--- src/rtl/uart_pkg.sv ---
`default_nettype none
// ============================================================================
// Module      : uart_pkg
// Description : Shared UART definitions: FSM encoding, config addresses,
//               baud-select codes and the baud_sel -> DIV mapping.
// Revision    : 1.0 - initial release
// ============================================================================
package uart_pkg;

    typedef logic [2:0] state_t;

    localparam state_t c_st_idle   = 3'd0;
    localparam state_t c_st_start  = 3'd1;
    localparam state_t c_st_data   = 3'd2;
    localparam state_t c_st_parity = 3'd3;
    localparam state_t c_st_stop   = 3'd4;

    localparam logic [3:0] c_cfg_addr_baud  = 4'h2;
    localparam logic [3:0] c_cfg_addr_frame = 4'h3;

    localparam logic [2:0] c_baud_9600   = 3'd0;
    localparam logic [2:0] c_baud_19200  = 3'd1;
    localparam logic [2:0] c_baud_38400  = 3'd2;
    localparam logic [2:0] c_baud_57600  = 3'd3;
    localparam logic [2:0] c_baud_115200 = 3'd4;

    localparam logic [1:0] c_par_even = 2'b01;
    localparam logic [1:0] c_par_odd  = 2'b10;

    // Divisors are constant per code, so this folds to a small lookup.
    function automatic logic [15:0] baud_div(input logic [2:0] sel, input int unsigned clk_hz);
        logic [31:0] v_div;
        case (sel)
            c_baud_9600:  v_div = clk_hz / 32'd9600;
            c_baud_19200: v_div = clk_hz / 32'd19200;
            c_baud_38400: v_div = clk_hz / 32'd38400;
            c_baud_57600: v_div = clk_hz / 32'd57600;
            default:      v_div = clk_hz / 32'd115200;
        endcase
        return v_div[15:0];
    endfunction

endpackage
`default_nettype wire

--- src/rtl/uart_tx_if.sv ---
`default_nettype none
// ============================================================================
// Module      : uart_tx_if
// Description : Config bus, byte handshake and serial/status lines of uart_tx.
// Revision    : 1.0 - initial release
// ============================================================================
interface uart_tx_if;

    logic       c_valid;
    logic [3:0] c_addr;
    logic [7:0] c_data;
    logic       c_ready;
    logic [7:0] data;
    logic       valid;
    logic       ready;
    logic       out;
    logic       busy;
    logic       done;

    modport slave (
        input  c_valid, c_addr, c_data, data, valid,
        output c_ready, ready, out, busy, done
    );

    modport master (
        output c_valid, c_addr, c_data, data, valid,
        input  c_ready, ready, out, busy, done
    );

endinterface
`default_nettype wire

--- src/rtl/uart_baud_tick.sv ---
`default_nettype none
// ============================================================================
// Module      : uart_baud_tick
// Description : Restartable 16-bit counter, one-cycle tick every i_div cycles.
// Revision    : 1.0 - initial release
// ============================================================================
module uart_baud_tick (
    input  wire        clk,
    input  wire        rst_n,
    input  wire        i_restart,
    input  wire [15:0] i_div,
    output logic       o_tick
);

    logic [15:0] r_cnt;
    logic        w_last;

    assign w_last = (r_cnt == (i_div - 16'd1));
    assign o_tick = w_last;

    always_ff @(posedge clk) begin
        if (!rst_n) begin
            r_cnt <= '0;
        end else if (i_restart || w_last) begin
            r_cnt <= '0;
        end else begin
            r_cnt <= r_cnt + 16'd1;
        end
    end

endmodule
`default_nettype wire

--- src/rtl/uart_tx.sv ---
`default_nettype none
// ============================================================================
// Module      : uart_tx
// Description : UART transmitter, 8 data bits LSB-first, 1/2 stop bits.
//               Parity support is built only with UART_TX_PARITY_EN defined.
// Revision    : 1.0 - initial release
// ============================================================================
module uart_tx
    import uart_pkg::*;
#(
    parameter int unsigned CLK_FREQ_HZ = 50_000_000
) (
    input wire        clk,
    input wire        rst_n,
    uart_tx_if.slave  bus
);

    state_t      r_state;
    state_t      w_state_next;
    logic [2:0]  r_bit_cnt;
    logic [2:0]  w_bit_cnt_next;
    logic        r_out;
    logic        w_out_next;
    logic        r_done;
    logic        w_done_next;
    logic [7:0]  r_data;
    logic [15:0] r_div;
    logic        r_stop2_lat;
    logic [2:0]  r_baud_sel;
    logic        r_stop2;
    logic        w_idle;
    logic        w_accept;
    logic        w_cfg_we;
    logic        w_tick;
    logic        w_restart;
    logic        w_unused_cfg;

`ifdef UART_TX_PARITY_EN
    logic [1:0]  r_parity;
    logic [1:0]  r_par_lat;
    logic        w_par_on;
    logic        w_par_bit;

    assign w_par_on  = (r_par_lat == c_par_even) || (r_par_lat == c_par_odd);
    assign w_par_bit = (r_par_lat == c_par_odd) ? ~^r_data : ^r_data;
`endif

    assign w_idle       = (r_state == c_st_idle);
    assign w_accept     = w_idle && bus.valid;
    assign w_cfg_we     = w_idle && bus.c_valid;
    assign w_unused_cfg = ^bus.c_data[7:3];

    assign bus.ready   = w_idle;
    assign bus.c_ready = w_idle;
    assign bus.busy    = !w_idle;
    assign bus.out     = r_out;
    assign bus.done    = r_done;

    // Counter held at zero while idle; every state change coincides with a wrap.
    assign w_restart = w_idle || (w_state_next != r_state);

    uart_baud_tick u_baud_tick (
        .clk       (clk),
        .rst_n     (rst_n),
        .i_restart (w_restart),
        .i_div     (r_div),
        .o_tick    (w_tick)
    );

    always_ff @(posedge clk) begin
        if (!rst_n) begin
            r_baud_sel <= c_baud_115200;
            r_stop2    <= 1'b0;
`ifdef UART_TX_PARITY_EN
            r_parity   <= 2'b00;
`endif
        end else if (w_cfg_we) begin
            if ((bus.c_addr == c_cfg_addr_baud) && (bus.c_data[2:0] <= c_baud_115200)) begin
                r_baud_sel <= bus.c_data[2:0];
            end
            if (bus.c_addr == c_cfg_addr_frame) begin
                r_stop2  <= bus.c_data[2];
`ifdef UART_TX_PARITY_EN
                r_parity <= bus.c_data[1:0];
`endif
            end
        end
    end

    // Frame settings are frozen at acceptance so config writes apply to the next frame.
    always_ff @(posedge clk) begin
        if (!rst_n) begin
            r_data      <= 8'h00;
            r_div       <= 16'd1;
            r_stop2_lat <= 1'b0;
`ifdef UART_TX_PARITY_EN
            r_par_lat   <= 2'b00;
`endif
        end else if (w_accept) begin
            r_data      <= bus.data;
            r_div       <= baud_div(r_baud_sel, CLK_FREQ_HZ);
            r_stop2_lat <= r_stop2;
`ifdef UART_TX_PARITY_EN
            r_par_lat   <= r_parity;
`endif
        end
    end

    always_ff @(posedge clk) begin
        if (!rst_n) begin
            r_state   <= c_st_idle;
            r_bit_cnt <= 3'd0;
            r_out     <= 1'b1;
            r_done    <= 1'b0;
        end else begin
            r_state   <= w_state_next;
            r_bit_cnt <= w_bit_cnt_next;
            r_out     <= w_out_next;
            r_done    <= w_done_next;
        end
    end

    always_comb begin
        w_state_next   = r_state;
        w_bit_cnt_next = r_bit_cnt;
        w_done_next    = 1'b0;
        w_out_next     = 1'b1;
        case (r_state)
            c_st_idle: begin
                w_bit_cnt_next = 3'd0;
                if (bus.valid) begin
                    w_state_next = c_st_start;
                end
            end
            c_st_start: begin
                if (w_tick) begin
                    w_state_next = c_st_data;
                end
            end
            c_st_data: begin
                if (w_tick) begin
                    w_bit_cnt_next = r_bit_cnt + 3'd1;
                    if (r_bit_cnt == 3'd7) begin
`ifdef UART_TX_PARITY_EN
                        w_state_next = w_par_on ? c_st_parity : c_st_stop;
`else
                        w_state_next = c_st_stop;
`endif
                    end
                end
            end
`ifdef UART_TX_PARITY_EN
            c_st_parity: begin
                if (w_tick) begin
                    w_state_next = c_st_stop;
                end
            end
`endif
            c_st_stop: begin
                // Bit counter wrapped to 0 after data; reused to count the second stop bit.
                if (w_tick) begin
                    if (r_stop2_lat && (r_bit_cnt == 3'd0)) begin
                        w_bit_cnt_next = 3'd1;
                    end else begin
                        w_state_next = c_st_idle;
                        w_done_next  = 1'b1;
                    end
                end
            end
            default: begin
                w_state_next = c_st_idle;
            end
        endcase

        case (w_state_next)
            c_st_start:  w_out_next = 1'b0;
            c_st_data:   w_out_next = r_data[w_bit_cnt_next];
`ifdef UART_TX_PARITY_EN
            c_st_parity: w_out_next = w_par_bit;
`endif
            default:     w_out_next = 1'b1;
        endcase
    end

endmodule
`default_nettype wire
--- src/flat_wrapper.sv ---
// flat-port wrapper written by rule: the top's interface ports become plain ports
module uart_tx_flat import uart_pkg::*;
#(
    parameter int unsigned CLK_FREQ_HZ = 50_000_000
)
  (clk, rst_n, bus_c_valid, bus_c_addr, bus_c_data, bus_data, bus_valid, bus_c_ready, bus_ready, bus_out, bus_busy, bus_done);
  uart_tx_if bus_i ();
  input wire clk;
  input wire rst_n;
  input wire logic [$bits(bus_i.c_valid)-1:0] bus_c_valid;
  input wire logic [$bits(bus_i.c_addr)-1:0] bus_c_addr;
  input wire logic [$bits(bus_i.c_data)-1:0] bus_c_data;
  input wire logic [$bits(bus_i.data)-1:0] bus_data;
  input wire logic [$bits(bus_i.valid)-1:0] bus_valid;
  output wire logic [$bits(bus_i.c_ready)-1:0] bus_c_ready;
  output wire logic [$bits(bus_i.ready)-1:0] bus_ready;
  output wire logic [$bits(bus_i.out)-1:0] bus_out;
  output wire logic [$bits(bus_i.busy)-1:0] bus_busy;
  output wire logic [$bits(bus_i.done)-1:0] bus_done;
  assign bus_i.c_valid = bus_c_valid;
  assign bus_i.c_addr = bus_c_addr;
  assign bus_i.c_data = bus_c_data;
  assign bus_i.data = bus_data;
  assign bus_i.valid = bus_valid;
  assign bus_c_ready = bus_i.c_ready;
  assign bus_ready = bus_i.ready;
  assign bus_out = bus_i.out;
  assign bus_busy = bus_i.busy;
  assign bus_done = bus_i.done;
  uart_tx #(.CLK_FREQ_HZ(CLK_FREQ_HZ)) u_core (.clk(clk), .rst_n(rst_n), .bus(bus_i));
endmodule
--- config.mk ---
export PLATFORM = asap7
export DESIGN_NAME = uart_tx_flat
export DESIGN_NICKNAME = d
export VERILOG_FILES = /design/src/rtl/uart_pkg.sv /design/src/rtl/uart_tx_if.sv /design/src/rtl/uart_baud_tick.sv /design/src/rtl/uart_tx.sv /design/src/flat_wrapper.sv
export SDC_FILE = /design/constraint.sdc
export NUM_CORES = 1
export LEC_CHECK = 0
export BUFFER_PORTS_ARGS = -buffer_cell BUFx4_ASAP7_75t_R
export CAP_MARGIN = 20
export CORE_MARGIN = 1.5
export CORE_UTILIZATION = 45
export CORNER = BC
export CTS_BUF_LIST = BUFx8_ASAP7_75t_R
export DETAILED_ROUTE_END_ITERATION = 7
export GPL_TIMING_DRIVEN = 0
export PLACE_DENSITY = 0.72
export SYNTH_ARGS = -nofsm -noshare
export SYNTH_HDL_FRONTEND = slang
export SYNTH_SLANG_ARGS = --single-unit
export TNS_END_PERCENT = 20
--- constraint.sdc ---
# times in ps, capacitances in fF
create_clock -name clk -period 840 [get_ports clk]
set_input_delay 42 -clock clk [delete_from_list [all_inputs] [get_ports clk]]
set_output_delay 42 -clock clk [all_outputs]
set_load 3 [all_outputs]
## After elaboration in Yosys (flattened, before gate mapping)

Cells that the tools add are included.

- Flip-flop bits (word level): 53
- Input port bits: 24
- Output and inout port bits: 5
- Word-level logic and storage cells: 59

- Add/sub/neg operators: 3
- $lt $le $gt $ge: 2
- Equal/unequal tests: 13
- Mux-type cells: 16
- Bitwise logic cells: 1
- Reductions and logical operators: 14

Operators with widths:

| cell | count |
|---|---|
| $pmux W13 S4 | 1 |
| $mux W3 | 9 |
| $add A16 B1 Y16 const B | 1 |
| $eq A16 B16 Y1 | 1 |
| $sub A16 B1 Y16 const B | 1 |
| $eq A3 B2 Y1 const B | 4 |
| $pmux W3 S4 | 1 |
| $eq A3 B1 Y1 const B | 3 |
| $logic_not A3 Y1 | 3 |
| $pmux W3 S3 | 1 |
| $eq A4 B2 Y1 const B | 2 |
| $eq A3 B3 Y1 const B | 2 |
| $logic_and A1 B1 Y1 | 4 |
| $lt A3 B4 Y1 const B | 1 |
| $reduce_and A2 Y1 | 2 |
| $add A3 B1 Y3 const B | 1 |
| $bmux W1 S3 | 1 |
| $le A3 B3 Y1 const B | 1 |
| $ne A3 B3 Y1 | 1 |
| $reduce_and A3 Y1 | 1 |
| $logic_or A1 B1 Y1 | 2 |
| $mux W1 | 2 |
| $pmux W1 S2 | 1 |
| $reduce_or A2 Y1 | 1 |
| other kinds (2) | 2 |

## Logic depth before layout (Yosys ltp)

Gate-level depths: netlist of run 1.

- Depth in word-level cells: 9
- Gate-level depth with buffers: 11

## Cells and area by module

Synthesis of run 1 repeated with hierarchy kept, for this count alone.

- Cell total of the unflattened synthesis: 340
- Area total of the unflattened synthesis: 43.550 µm²

Modules (own cells, without submodules):

| module | times used | cells an instance | area an instance (µm²) |
|---|---|---|---|
| uart_tx | 1 | 201 | 25.180 |
| uart_baud_tick | 1 | 139 | 18.371 |

## Worst setup path after synthesis of run 1

No wires, ideal clock.

- Kind: flip-flop to flip-flop
- Start: register u_core.r_div[5]
- End: register u_core.u_baud_tick.r_cnt[15]
- Library setup time: 5.3 ps
- Arrival time: 306.7 ps
- Data required time: 834.7 ps
- Slack: 528.0 ps
- Cell stages (with the launch flop): 12
- Path buffers: 2
- Period minus slack after synthesis: 312.0 ps
- Cells stage by stage: DFFHQNx1 > AND4x1 > BUFx6f > AOI21x1 > OR4x1 > OR3x2 > OR5x1 > OA21x2 > OR3x1 > AND4x2 > BUFx6f > AND2x4

- Word-level cells in the longest chain between the ends: 8

RTL lines:

| what | line | RTL |
|---|---|---|
| from (decl) | uart_tx.sv:27 | `logic [15:0] r_div;` |
| from (signal assigned) | uart_tx.sv:101 | `r_div <= baud_div(r_baud_sel, CLK_FREQ_HZ);` |
| $sub A16 B1 Y16 (*) | uart_baud_tick.sv:18 | `assign w_last = (r_cnt == (i_div - 16'd1));` |
| $eq A16 B16 Y1 (*) | uart_baud_tick.sv:18 |  |
| $mux W3, on equally long branches | uart_tx.sv:161, uart_tx.sv:136, uart_tx.sv:141 |  |
| $pmux W3 S4 | uart_tx.sv:128 | `case (r_state)` |
| $ne A3 B3 Y1 | uart_tx.sv:60 | `assign w_restart = w_idle \|\| (w_state_next != r_state);` |
| $logic_or A1 B1 Y1 | uart_tx.sv:60 |  |
| $logic_or A1 B1 Y1 (*) | uart_baud_tick.sv:24 | `end else if (i_restart \|\| w_last) begin` |
| $reduce_or A2 Y1 (no line) (*) | - |  |
| to (signal assigned) | uart_baud_tick.sv:27 | `r_cnt <= r_cnt + 16'd1;` |
| to (decl) | uart_baud_tick.sv:15 | `logic [15:0] r_cnt;` |

Mark *: on every way between the ends. The rest lies on a longest branch, timed or not.
A chain may end at the register's enable or synchronous reset.

## Worst setup path in the final report of run 1

- Start: register u_core.r_div[5]
- End: register u_core.u_baud_tick.r_cnt[6]

Same word-level chain as after synthesis.

==> results_dict.tcl, run 1 <==
set metrics [dict create \
    pwr-share-seq_pct 46.5 \
    dr.first_iter.drc_count 113 \
    nFillCells 521 \
    clk_pin_slew_ps 16 \
    cp-start-kind "flip-flop" \
    final_net_count 407 \
    place_inst 448 \
    critPathMaxFanout 10 \
    finalWirelength_um 828 \
    n_antenna_cell 0 \
    irDropWorstVdd_mv 1.31 \
    powerDensity_nw_per_um2 4080 \
    finClkSkew_ps 3.24 \
    clockBufferDepth 2 \
    p_comb_share_pct 23.6 \
    dr.pass1.iters 4 \
    max_freq_mhz 2960 \
    reg2reg_depth 11 \
    grt_pass1_vias 2918 \
    pre_cts_slack_ps 507 \
    core_sq_um 97.6 \
    max_slew_margin_pct 85.9 \
    yosys.cell_types.count 40 \
    swShare_pct 29.3 \
    gp_congestion 0.558 \
    dieWidth_um 13.1 \
    wl_m3_um 403 \
    pwr-share-clk_pct 29.9 \
    rows 36 \
    r2r-start "u_core.r_div[5]" \
    io_buffers 23 \
    yosysTopAreaCell "DFFHQNx1" \
    track_usage_pct 6.04 \
    intPower_uw 148 \
    power.switching_uw 61.5 \
    p_leak_uw 0.0340 \
    yosys.area_share.simple_pct 34.2 \
    synthesis.instances 353 \
    finalCritPeriodShare_pct 40.2 \
    setup_ws_ps 502 \
    numCtsBuffers 5 \
    die_y_um 13.1 \
    clock_latency_ps 39 \
    endpoint "u_core.u_baud_tick.r_cnt[6]" \
    antenna_left 0 \
    drv_slew 0 \
    worst_pin_slew_ps 45.0 \
    hold_path_class "input port to flip-flop" \
    wl_m4_um 52 \
    synth_comb_area_leader "simple AND/OR/NAND/NOR gates" \
    synth_commonest_cells "DFFHQNx1 (50), INVx1 (28), NAND2x1 (28), AND3x1 (21), BUFx2 (19)" \
    io_pins 29 \
    syn_nets 377 \
    cts-root-buf "BUFx8" \
    final-setup-viol-count 0 \
    synthTopCellsByArea "DFFHQNx1 (32%), NAND2x1 (5.3%), XNOR2x2 (4.6%)" \
    vias_per_cell 6.98 \
    cts_tree "built" \
    worstPathRequired_ps 874 \
    r2r_slack_ps 502 \
    syn-cell-area_sq_um 45.8 \
    rsz0062_at_grt "no" \
    setup_tns_ps 0 \
    fin_crit_ps 338 \
    netlist.area_leader.share_pct 31.8 \
    synthAdderAreaFrac_pct 0 \
    outcome "complete, no violations" \
    area_growth_pct 12.1 \
    post_cts_resize_count 0 \
    grt_max_degree 17 \
    fin_hold_ws_ps 28.5 \
    synthXorXnorAreaFrac_pct 7.00 \
    fin_cells 455 \
    end_kind "flip-flop" \
    seq_area_frac_synth_pct 31.8 \
    synth_compound_area_share_pct 20.1 \
    die_area_sq_um 171 \
    ys.flop_type "DFFHQNx1" \
    grt_pass1_wl_um 1360 \
    yosysMostFrequentCell "DFFHQNx1" \
    final-hold-violation-count 0 \
    worstSetupPathType "flip-flop to flip-flop" \
    post-cts-setup-buffers 0 \
    hpwlAfterDp_um 637 \
    cts_hold_buffers 0 \
    grt-ovfl-total 0 \
    wl_per_cell_um 1.82 \
    crit_start "u_core.r_div[5]" \
    wirelength_m2_um 361 \
    maxCapViolCount 0 \
    synthArstFlopShare_pct 0 \
    cp.arrival_ps 372 \
    r2r_end "u_core.u_baud_tick.r_cnt[6]" \
    ys_warn_count 1 \
    vias 3175 \
    route.detailed.drc 0 \
    clock-sinks 50 \
    syn_area_per_cell_sq_um 0.130 \
    start_util_pct 46.9 \
    synth-seq-cells 50 \
    h-tree-depth 2 \
    drive_gt1_share_pct 40.2 \
]
metrics by stage:
stage               power [uW]  instance area (sq um)  utilization, %
floorplan                  140                   45.8               -
detailed placement         150                   50.3            51.5
global placement           149                   50.3            51.5
CTS                        211                   51.4            52.6
global route               215                   51.4            52.6
finish                     210                   51.4            52.6
metal layers:
| metal | GRT usage (%) | share of wire (%) |
|---|---|---|
| M2 | 14.7 | 44 |
| M3 | 11.8 | 49 |
| M4 | 1.60 | 6.3 |
| M5 | 1.16 | 1.3 |
| M6 | 0 | 0 |
| M7 | 0 | 0 |
power groups by stage:
stage          Combinational, uW  Clock [uW]  Sequential, uW
6_report                    49.4        62.7            97.5
5_1_grt                     51.4        65.8            97.6
4_1_cts                     49.5        63.5            97.6
3_5_place_dp                49.3           0             101
3_3_place_gp                48.8           0             101
2_1_floorplan               40.3           0             100
critical path: stages (launching register included):
cell and delay, ps:
DFFHQNx1 55, AND4x1 37, BUFx6f 21, AOI21x1 9, OR4x1 32, OR3x2 33
OR5x1 42, OA21x2 23, OR3x1 20, AND4x2 21, BUFx6f 19, AND3x2 14
cells in the final DEF, fill, tap and decap left out, types with 5 or more instances in the layout:
cell type  count
AND2x2        15
AND3x1        21
AND3x2         6
AND4x1        15
AND5x1         5
AO21x1        10
AOI211x1       8
AOI21x1        8
BUFx2         19
BUFx4         24
BUFx8          5
DFFHQNx1      50
INVx1         28
NAND2x1       28
NOR2x1        13
OA211x2       17
OA21x2        10
OAI21x1        5
OR2x2         18
OR3x1         12
OR4x1         10
XNOR2x2       13
XOR2x2         7
area by class of cell:
class	instances	area, sq um	share of cell area, %
Buffer	23	1.87	3.63
Clock buffer	5	0.875	1.70
Clock inverter	2	0.233	0.454
Inverter	29	1.28	2.50
Multi-Input combinational cell	251	28.1	54.7
Sequential cell	50	14.6	28.4
Tap cell	72	2.10	4.09
Timing Repair Buffer	23	2.35	4.57
state kept, by name, indices dropped and copies added (netlist names):
name                      cells
u_core.r_stop2                1
u_core.bus.done               1
u_core.r_bit_cnt              3
u_core.r_state                3
u_core.r_data                 8
u_core.r_div                 13
u_core.bus.out                1
u_core.r_stop2_lat            1
u_core.r_baud_sel             3
u_core.u_baud_tick.r_cnt     16
cell families after synthesis:
| family | after synthesis |
|---|---|
| flops | 50 |
| compound gates | 71 |
| buf+inv | 52 |
| simple gates | 160 |
| xor+xnor | 20 |
how the worst min path moves through the flow:
stage | start | to | slack (ps) | cells past startpoint
finish | bus_c_data[1] | u_core.r_baud_sel[1] | 28 | 2
global route | bus_c_data[1] | u_core.r_baud_sel[1] | 28 | 2
CTS | bus_c_data[1] | u_core.r_baud_sel[1] | 29 | 2
detailed placement | u_core.u_baud_tick.r_cnt[9] | u_core.u_baud_tick.r_cnt[9] | 50 | 2
global placement | u_core.u_baud_tick.r_cnt[14] | u_core.u_baud_tick.r_cnt[14] | 50 | 2
floorplan | u_core.u_baud_tick.r_cnt[4] | u_core.u_baud_tick.r_cnt[4] | 48 | 2
(Power assumes the default switching activity.)
==> run 2, diff against run 1 <==
--- a/config.mk
+++ b/config.mk
@@ -13,7 +13,7 @@
 export CTS_BUF_LIST = BUFx8_ASAP7_75t_R
 export DETAILED_ROUTE_END_ITERATION = 7
 export GPL_TIMING_DRIVEN = 0
-export PLACE_DENSITY = 0.72
+export PLACE_DENSITY = 0.74
 export SYNTH_ARGS = -nofsm -noshare
 export SYNTH_HDL_FRONTEND = slang
 export SYNTH_SLANG_ARGS = --single-unit
==> constraint.sdc (replaced) <==
# times in ps, capacitances in fF
create_clock -name clk -period 280 [get_ports clk]
set_input_delay 14 -clock clk [delete_from_list [all_inputs] [get_ports clk]]
set_output_delay 14 -clock clk [all_outputs]
set_load 3 [all_outputs]
==> run 2 against run 1 <==
The run now ends with negative setup slack unresolved. Critical path depth down 1. Power increased to 3.1 times the previous value. Final area rose by 4.8%. Flip-flop and latch count stayed put. Non-clock buffer count grew 24. Register-to-register slack lost 520 ps. Die area unchanged.
==> results_dict.tcl, run 2 (same netlist as run 1, synthesis figures left out) <==
set metrics [dict create \
    outcome "finished, violations left" \
    violations "negative setup slack" \
    powerDensity_nw_per_um2 12100 \
    antenna_left 0 \
    nFillCells 517 \
    crit_slowest_cell "DFFHQNx2" \
    r2r_end "u_core.bus.out" \
    core_sq_um 97.6 \
    max_freq_mhz 3310 \
    worstSetupPathType "flip-flop to flip-flop" \
    finalCritPeriodShare_pct 108 \
    final-setup-viol-count 13 \
    final_cell_mix "DFFHQNx1 (45), INVx1 (29), NAND2x1 (28)" \
    start_util_pct 46.9 \
    cp.arrival_ps 331 \
    maxCapViolCount 0 \
    grt_pass1_vias 3049 \
    rows 36 \
    top_register "u_core.u_baud_tick.r_cnt" \
    dr.pass1.iters 3 \
    gp_congestion 0.560 \
    cp_num_buf_inv 1 \
    io_buffers 23 \
    critical-path-top-delay-family "simple AND/OR/NAND/NOR gates" \
    pwr-share-clk_pct 29.7 \
    multi_input_area_sq_um 28.1 \
    path_common_cell "OR4x1" \
    r2r-start "u_core.r_div[5]" \
    vias 3294 \
    hold_depth 2 \
    finalWirelength_um 857 \
    whs_endpoint "u_core.r_baud_sel[1]" \
    final-hold-violation-count 0 \
    post-route-util_pct 55.1 \
    reg2reg_depth 10 \
    p_comb_share_pct 25.6 \
    grt-ovfl-total 0 \
    route.detailed.drc 0 \
    clock_latency_ps 40 \
    max_slew_margin_pct 87.2 \
    area_growth_pct 17.5 \
    grt_max_degree 18 \
    hpwlAfterDp_um 624 \
    largest_reg_flops 16 \
    end_kind "flip-flop" \
    grt_pass1_wl_um 1410 \
    hold_path_class "input port to flip-flop" \
    track_usage_pct 6.23 \
    swShare_pct 29.5 \
    setup_tns_ps -202 \
    final_net_count 431 \
    seqCellArea_sq_um 14.7 \
    dr.first_iter.drc_count 133 \
    p_leak_uw 0.0375 \
    cts_hold_buffers 0 \
    fin_crit_ps 302 \
    setup_ws_ps -22.5 \
    worst_pin_slew_ps 41.0 \
    n_antenna_cell 0 \
    min_from "bus_c_data[1]" \
    cts_tree "built" \
    pwr-share-seq_pct 44.7 \
    drv_slew 0 \
    numCtsBuffers 5 \
    die_y_um 13.1 \
    clk_pin_slew_ps 17 \
    finClkSkew_ps 3.26 \
    io_pins 29 \
    pre_cts_slack_ps -42.9 \
    die_area_sq_um 171 \
    drive_gt1_share_pct 45.3 \
    rsz0062_at_grt "yes" \
    power.switching_uw 191 \
    reg_top3 "u_core.u_baud_tick.r_cnt (16), u_core.r_div (13), u_core.r_data (8)" \
    layout_commonest_cell "DFFHQNx1" \
    r2r_slack_ps -22 \
    cts-root-buf "BUFx8" \
    crit_chain "AND4x2 -> BUFx6f -> AOI21x1 -> OR4x1 -> OR3x2 -> OR5x1 -> AO221x1 -> AND3x1 -> OR4x1 -> AOI211x1" \
    h-tree-depth 2 \
    wl_per_cell_um 1.79 \
    clockBufferDepth 2 \
    cp-start-kind "flip-flop" \
    vias_per_cell 6.86 \
    intPower_uw 458 \
    irDropWorstVdd_mv 3.93 \
    clock-sinks 50 \
    worstPathRequired_ps 308 \
    max_stage_delay_ps 44 \
    dieWidth_um 13.1 \
    critPathMaxFanout 10 \
]
==> run 2: metrics by stage <==
| step | cell area [sq um] | cells | power [uW] | hold WS, ps |
|---|---|---|---|---|
| after floorplan | 45.9 | 353 | 421 | 25.1 |
| after CTS | 53.6 | 478 | 648 | 0.643 |
| after global routing | 53.8 | 480 | 665 | 0.616 |
| final | 53.8 | 480 | 650 | 0.809 |
| after detailed placement | 50.3 | 448 | 449 | 42.5 |
| after global placement | 50.3 | 448 | 448 | 42.4 |
==> run 2: worst max-delay path by stage <==
| stage | startpoint | to | slack (ps) | depth (start not counted) |
|---|---|---|---|---|
| after floorplan | u_core.r_div[1] | u_core.u_baud_tick.r_cnt[0] | -25 | 11 |
| after detailed placement | u_core.r_div[8] | u_core.u_baud_tick.r_cnt[0] | -43 | 10 |
| after global routing | u_core.r_div[3] | u_core.bus.out | -29 | 10 |
| after global placement | u_core.r_div[8] | u_core.u_baud_tick.r_cnt[0] | -42 | 10 |
| final | u_core.r_div[5] | u_core.bus.out | -22 | 10 |
| after CTS | u_core.r_div[3] | u_core.bus.out | -19 | 10 |
==> run 2: area by class of cell <==
cell class                 count  area share, %
buffer                        23           3.63
clock buffer                   5           1.63
clock inverter                 3          0.515
inverter                      29           2.38
multi-input combinational    251           52.2
sequential                    50           27.2
tap                           72           3.90
timing repair buffer          47           8.48
==> run 2: power groups by stage <==
stage	clock network, uW	logic, uW	registers [uW]
finish	193	166	291
global route	202	172	291
CTS	193	164	291
detailed placement	0	147	302
global placement	0	147	302
floorplan	0	121	300
==> run 2: timing repair <==
action / in CTS / in global routing
pin swaps: 18 / 6
setup endpoints to repair: 18 / 19
cloned: 0 / 1
setup buffers: 22 / 1
gates resized for setup: 9 / 1
==> run 2: metal layers <==
metal	track usage [%]	wire (um)
M4	1.75	70
M6	0	0
M3	12.3	421
M5	0.970	7
M7	0	0
M2	15.2	357
==> run 3, diff against run 2 <==
--- a/config.mk
+++ b/config.mk
@@ -5,9 +5,10 @@
 export SDC_FILE = /design/constraint.sdc
 export NUM_CORES = 1
 export LEC_CHECK = 0
+export ABC_AREA = 1
 export BUFFER_PORTS_ARGS = -buffer_cell BUFx4_ASAP7_75t_R
 export CAP_MARGIN = 20
-export CORE_MARGIN = 1.5
+export CORE_MARGIN = 2
 export CORE_UTILIZATION = 45
 export CORNER = BC
 export CTS_BUF_LIST = BUFx8_ASAP7_75t_R
==> run 3 against run 2 <==
The run still ends with negative setup slack unresolved. Maximum frequency up 3.2%. Sequential power up 1%. Global-route usage down 1.1 points. Critical endpoint is now u_core.u_baud_tick.r_cnt[0]. Largest power group unchanged. Highest routed layer unchanged.
==> results_dict.tcl, run 3 <==
set metrics [dict create \
    synth_comb_area_leader "simple AND/OR/NAND/NOR gates" \
    cts-root-buf "BUFx8" \
    syn-cell-area_sq_um 48.2 \
    layout_commonest_cell "INVx1" \
    synthAdderAreaFrac_pct 0 \
    synth_compound_area_share_pct 18.1 \
    hold_path_class "input port to flip-flop" \
    io_buffers 22 \
    h-tree-depth 2 \
    final_cell_mix "INVx1 (52), DFFHQNx1 (42), NAND2x1 (34), XOR2x2 (34)" \
    setup_ws_ps -13.0 \
    powerDensity_nw_per_um2 11900 \
    worst_pin_slew_ps 70.2 \
    reg_top3 "u_core.u_baud_tick.r_cnt (16), u_core.r_div (13), u_core.r_data (8)" \
    cp.arrival_ps 327 \
    synthXorXnorAreaFrac_pct 14.7 \
    final_net_count 462 \
    yosysTopAreaCell "DFFHQNx1" \
    fin_cells 512 \
    yosys.cell_types.count 32 \
    max_stage_delay_ps 53 \
    fin_crit_ps 293 \
    wl_m4_um 44 \
    cp_num_buf_inv 2 \
    crit_slowest_cell "DFFHQNx2" \
    largest_reg_flops 16 \
    wirelength_m2_um 348 \
    max_slew_margin_pct 78.1 \
    max_freq_mhz 3410 \
    die_area_sq_um 206 \
    synthTopCellsByArea "DFFHQNx1 (30%), XOR2x2 (11%), NAND2x1 (6.5%)" \
    end_kind "flip-flop" \
    dr.first_iter.drc_count 79 \
    synthArstFlopShare_pct 0 \
    violations "negative setup slack" \
    ys_warn_count 1 \
    die_y_um 14.3 \
    wl_m3_um 438 \
    route.detailed.drc 0 \
    netlist.area_leader.share_pct 30.3 \
    place_inst 478 \
    clockBufferDepth 2 \
    finalWirelength_um 861 \
    wl_per_cell_um 1.68 \
    drv_slew 0 \
    dr.pass1.iters 3 \
    syn_nets 406 \
    hpwlAfterDp_um 666 \
    ys.flop_type "DFFHQNx1" \
    worstPathRequired_ps 314 \
    n_antenna_cell 0 \
    synth_commonest_cells "INVx1 (52), DFFHQNx1 (50), NAND2x1 (36), XOR2x2 (34)" \
    core_sq_um 102 \
    finClkSkew_ps 2.94 \
    grt_pass1_vias 3086 \
    worstSetupPathType "flip-flop to flip-flop" \
    gp_congestion 0.568 \
    vias 3262 \
    rsz0062_at_grt "yes" \
    grt_max_degree 16 \
    synth-seq-cells 50 \
    numCtsBuffers 5 \
    yosys.area_share.simple_pct 30.1 \
    multi_input_area_sq_um 30.5 \
    seq_area_frac_synth_pct 30.3 \
    rows 37 \
    top_register "u_core.u_baud_tick.r_cnt" \
    synthesis.instances 382 \
    area_growth_pct 17.2 \
    clk_pin_slew_ps 16 \
    pre_cts_slack_ps -36.5 \
    track_usage_pct 5.17 \
    critical-path-top-delay-family "simple AND/OR/NAND/NOR gates" \
    clock_latency_ps 38 \
    clock-sinks 50 \
    seqCellArea_sq_um 14.7 \
    cts_tree "built" \
    grt-ovfl-total 0 \
    syn_area_per_cell_sq_um 0.126 \
    crit_chain "NAND2x2 -> NOR2x1 -> NAND2x1 -> NOR2x2 -> XOR2x2 -> NAND2x2 -> NOR2x2 -> NAND2x2 -> NOR2x2 -> INVx2 -> OA211x2 -> OR3x2 -> BUFx6f -> AND3x1" \
    critPathMaxFanout 6 \
    maxCapViolCount 0 \
    yosysMostFrequentCell "INVx1" \
    vias_per_cell 6.37 \
    final-hold-violation-count 0 \
    cp-start-kind "flip-flop" \
    finalCritPeriodShare_pct 105 \
    drive_gt1_share_pct 43.8 \
    nFillCells 498 \
    dieWidth_um 14.3 \
    io_pins 29 \
    irDropWorstVdd_mv 4.05 \
    start_util_pct 47.0 \
    final-setup-viol-count 17 \
    antenna_left 0 \
    p_leak_uw 0.0392 \
    grt_pass1_wl_um 1440 \
    outcome "finished, violations left" \
]
## run 3: cell count changes in the layout (fill, tap and decap cells not counted), sizes merged, moves of 7 or more
cell | previous run | this run
NOR2 | 13 | 29
OR2 | 18 | 0
OAI21 | 5 | 13
NAND2 | 28 | 46
XOR2 | 7 | 35
AND4 | 16 | 1
OR3 | 13 | 2
AOI21 | 8 | 18
AOI211 | 8 | 1
AO21 | 10 | 22
BUF | 75 | 65
INV | 32 | 57
## run 3: metrics by stage
step	instance area, sq um	hold slack [ps]	power, uW	util [%]	TNS, ps
after floorplan	48.2	16.6	454	-	-148
after global placement	52.6	35.0	479	51.3	-473
after detailed placement	52.6	35.1	480	51.3	-515
after CTS	55.8	0.286	670	54.4	-202
after global routing	56.5	0.0295	687	55.1	-327
final	56.5	0.138	670	55.1	-190
## run 3: logic make-up (layout without fill, tap and decap cells)
logic type | Yosys count | after routing
AO/OA/AOI/OAI | 80 | 80
XOR/XNOR | 44 | 44
flip-flops | 50 | 50
AND/OR/NAND/NOR | 142 | 142
buffers and inverters | 66 | 122
## run 3: what timing repair did
item	4_1_cts	5_1_grt
hold buffers	4	1
endpoints found under the setup margin	18	19
pin swaps	11	6
endpoints found under the hold margin	4	1
setup buffers	15	6
gates resized for setup	12	2
gates cloned	1	0
## run 3: final timing paths
path	start	cells past startpoint	end	slack [ps]
worst max-delay path	u_core.r_div[7]	14	u_core.u_baud_tick.r_cnt[0]	-13
worst min-delay path	bus_data[7]	2	u_core.r_data[7]	0.1
worst max register to register	u_core.r_div[7]	14	u_core.u_baud_tick.r_cnt[0]	-13
worst min register to register	u_core.r_data[5]	1	u_core.r_data[5]	37
## run 3: worst register-to-register path, stage delays in order (launching register included)
cell	delay, ps
DFFHQNx2	53
NAND2x2	18
NOR2x1	16
NAND2x1	15
NOR2x2	17
XOR2x2	33
NAND2x2	8
NOR2x2	9
NAND2x2	10
NOR2x2	15
INVx2	8
OA211x2	23
OR3x2	31
BUFx6f	20
AND3x1	14
## run 3: final cells by class
| cell class | count | area share, % |
|---|---|---|
| Clock inverter | 2 | 0.310 |
| Inverter | 55 | 4.34 |
| Buffer | 11 | 1.58 |
| Tap cell | 74 | 3.82 |
| Sequential cell | 50 | 26.0 |
| Timing Repair Buffer | 49 | 8.34 |
| Multi-Input combinational cell | 266 | 54.0 |
| Clock buffer | 5 | 1.55 |
## run 3: per-layer routing
layer  vias to the layer above  GRT usage [%]  share of wire, %
M7                           -              0                 0
M6                           0              0                 0
M5                           0           1.77               3.6
M4                          24          0.905               5.1
M3                         137           10.8                51
M2                        1751           11.5                40
M1                        1350              -                 -
## run 3: where the power goes
group	internal, uW	switching (uW)
registers	284	11.6
clock network	86.1	96.4
logic	91.8	99.9
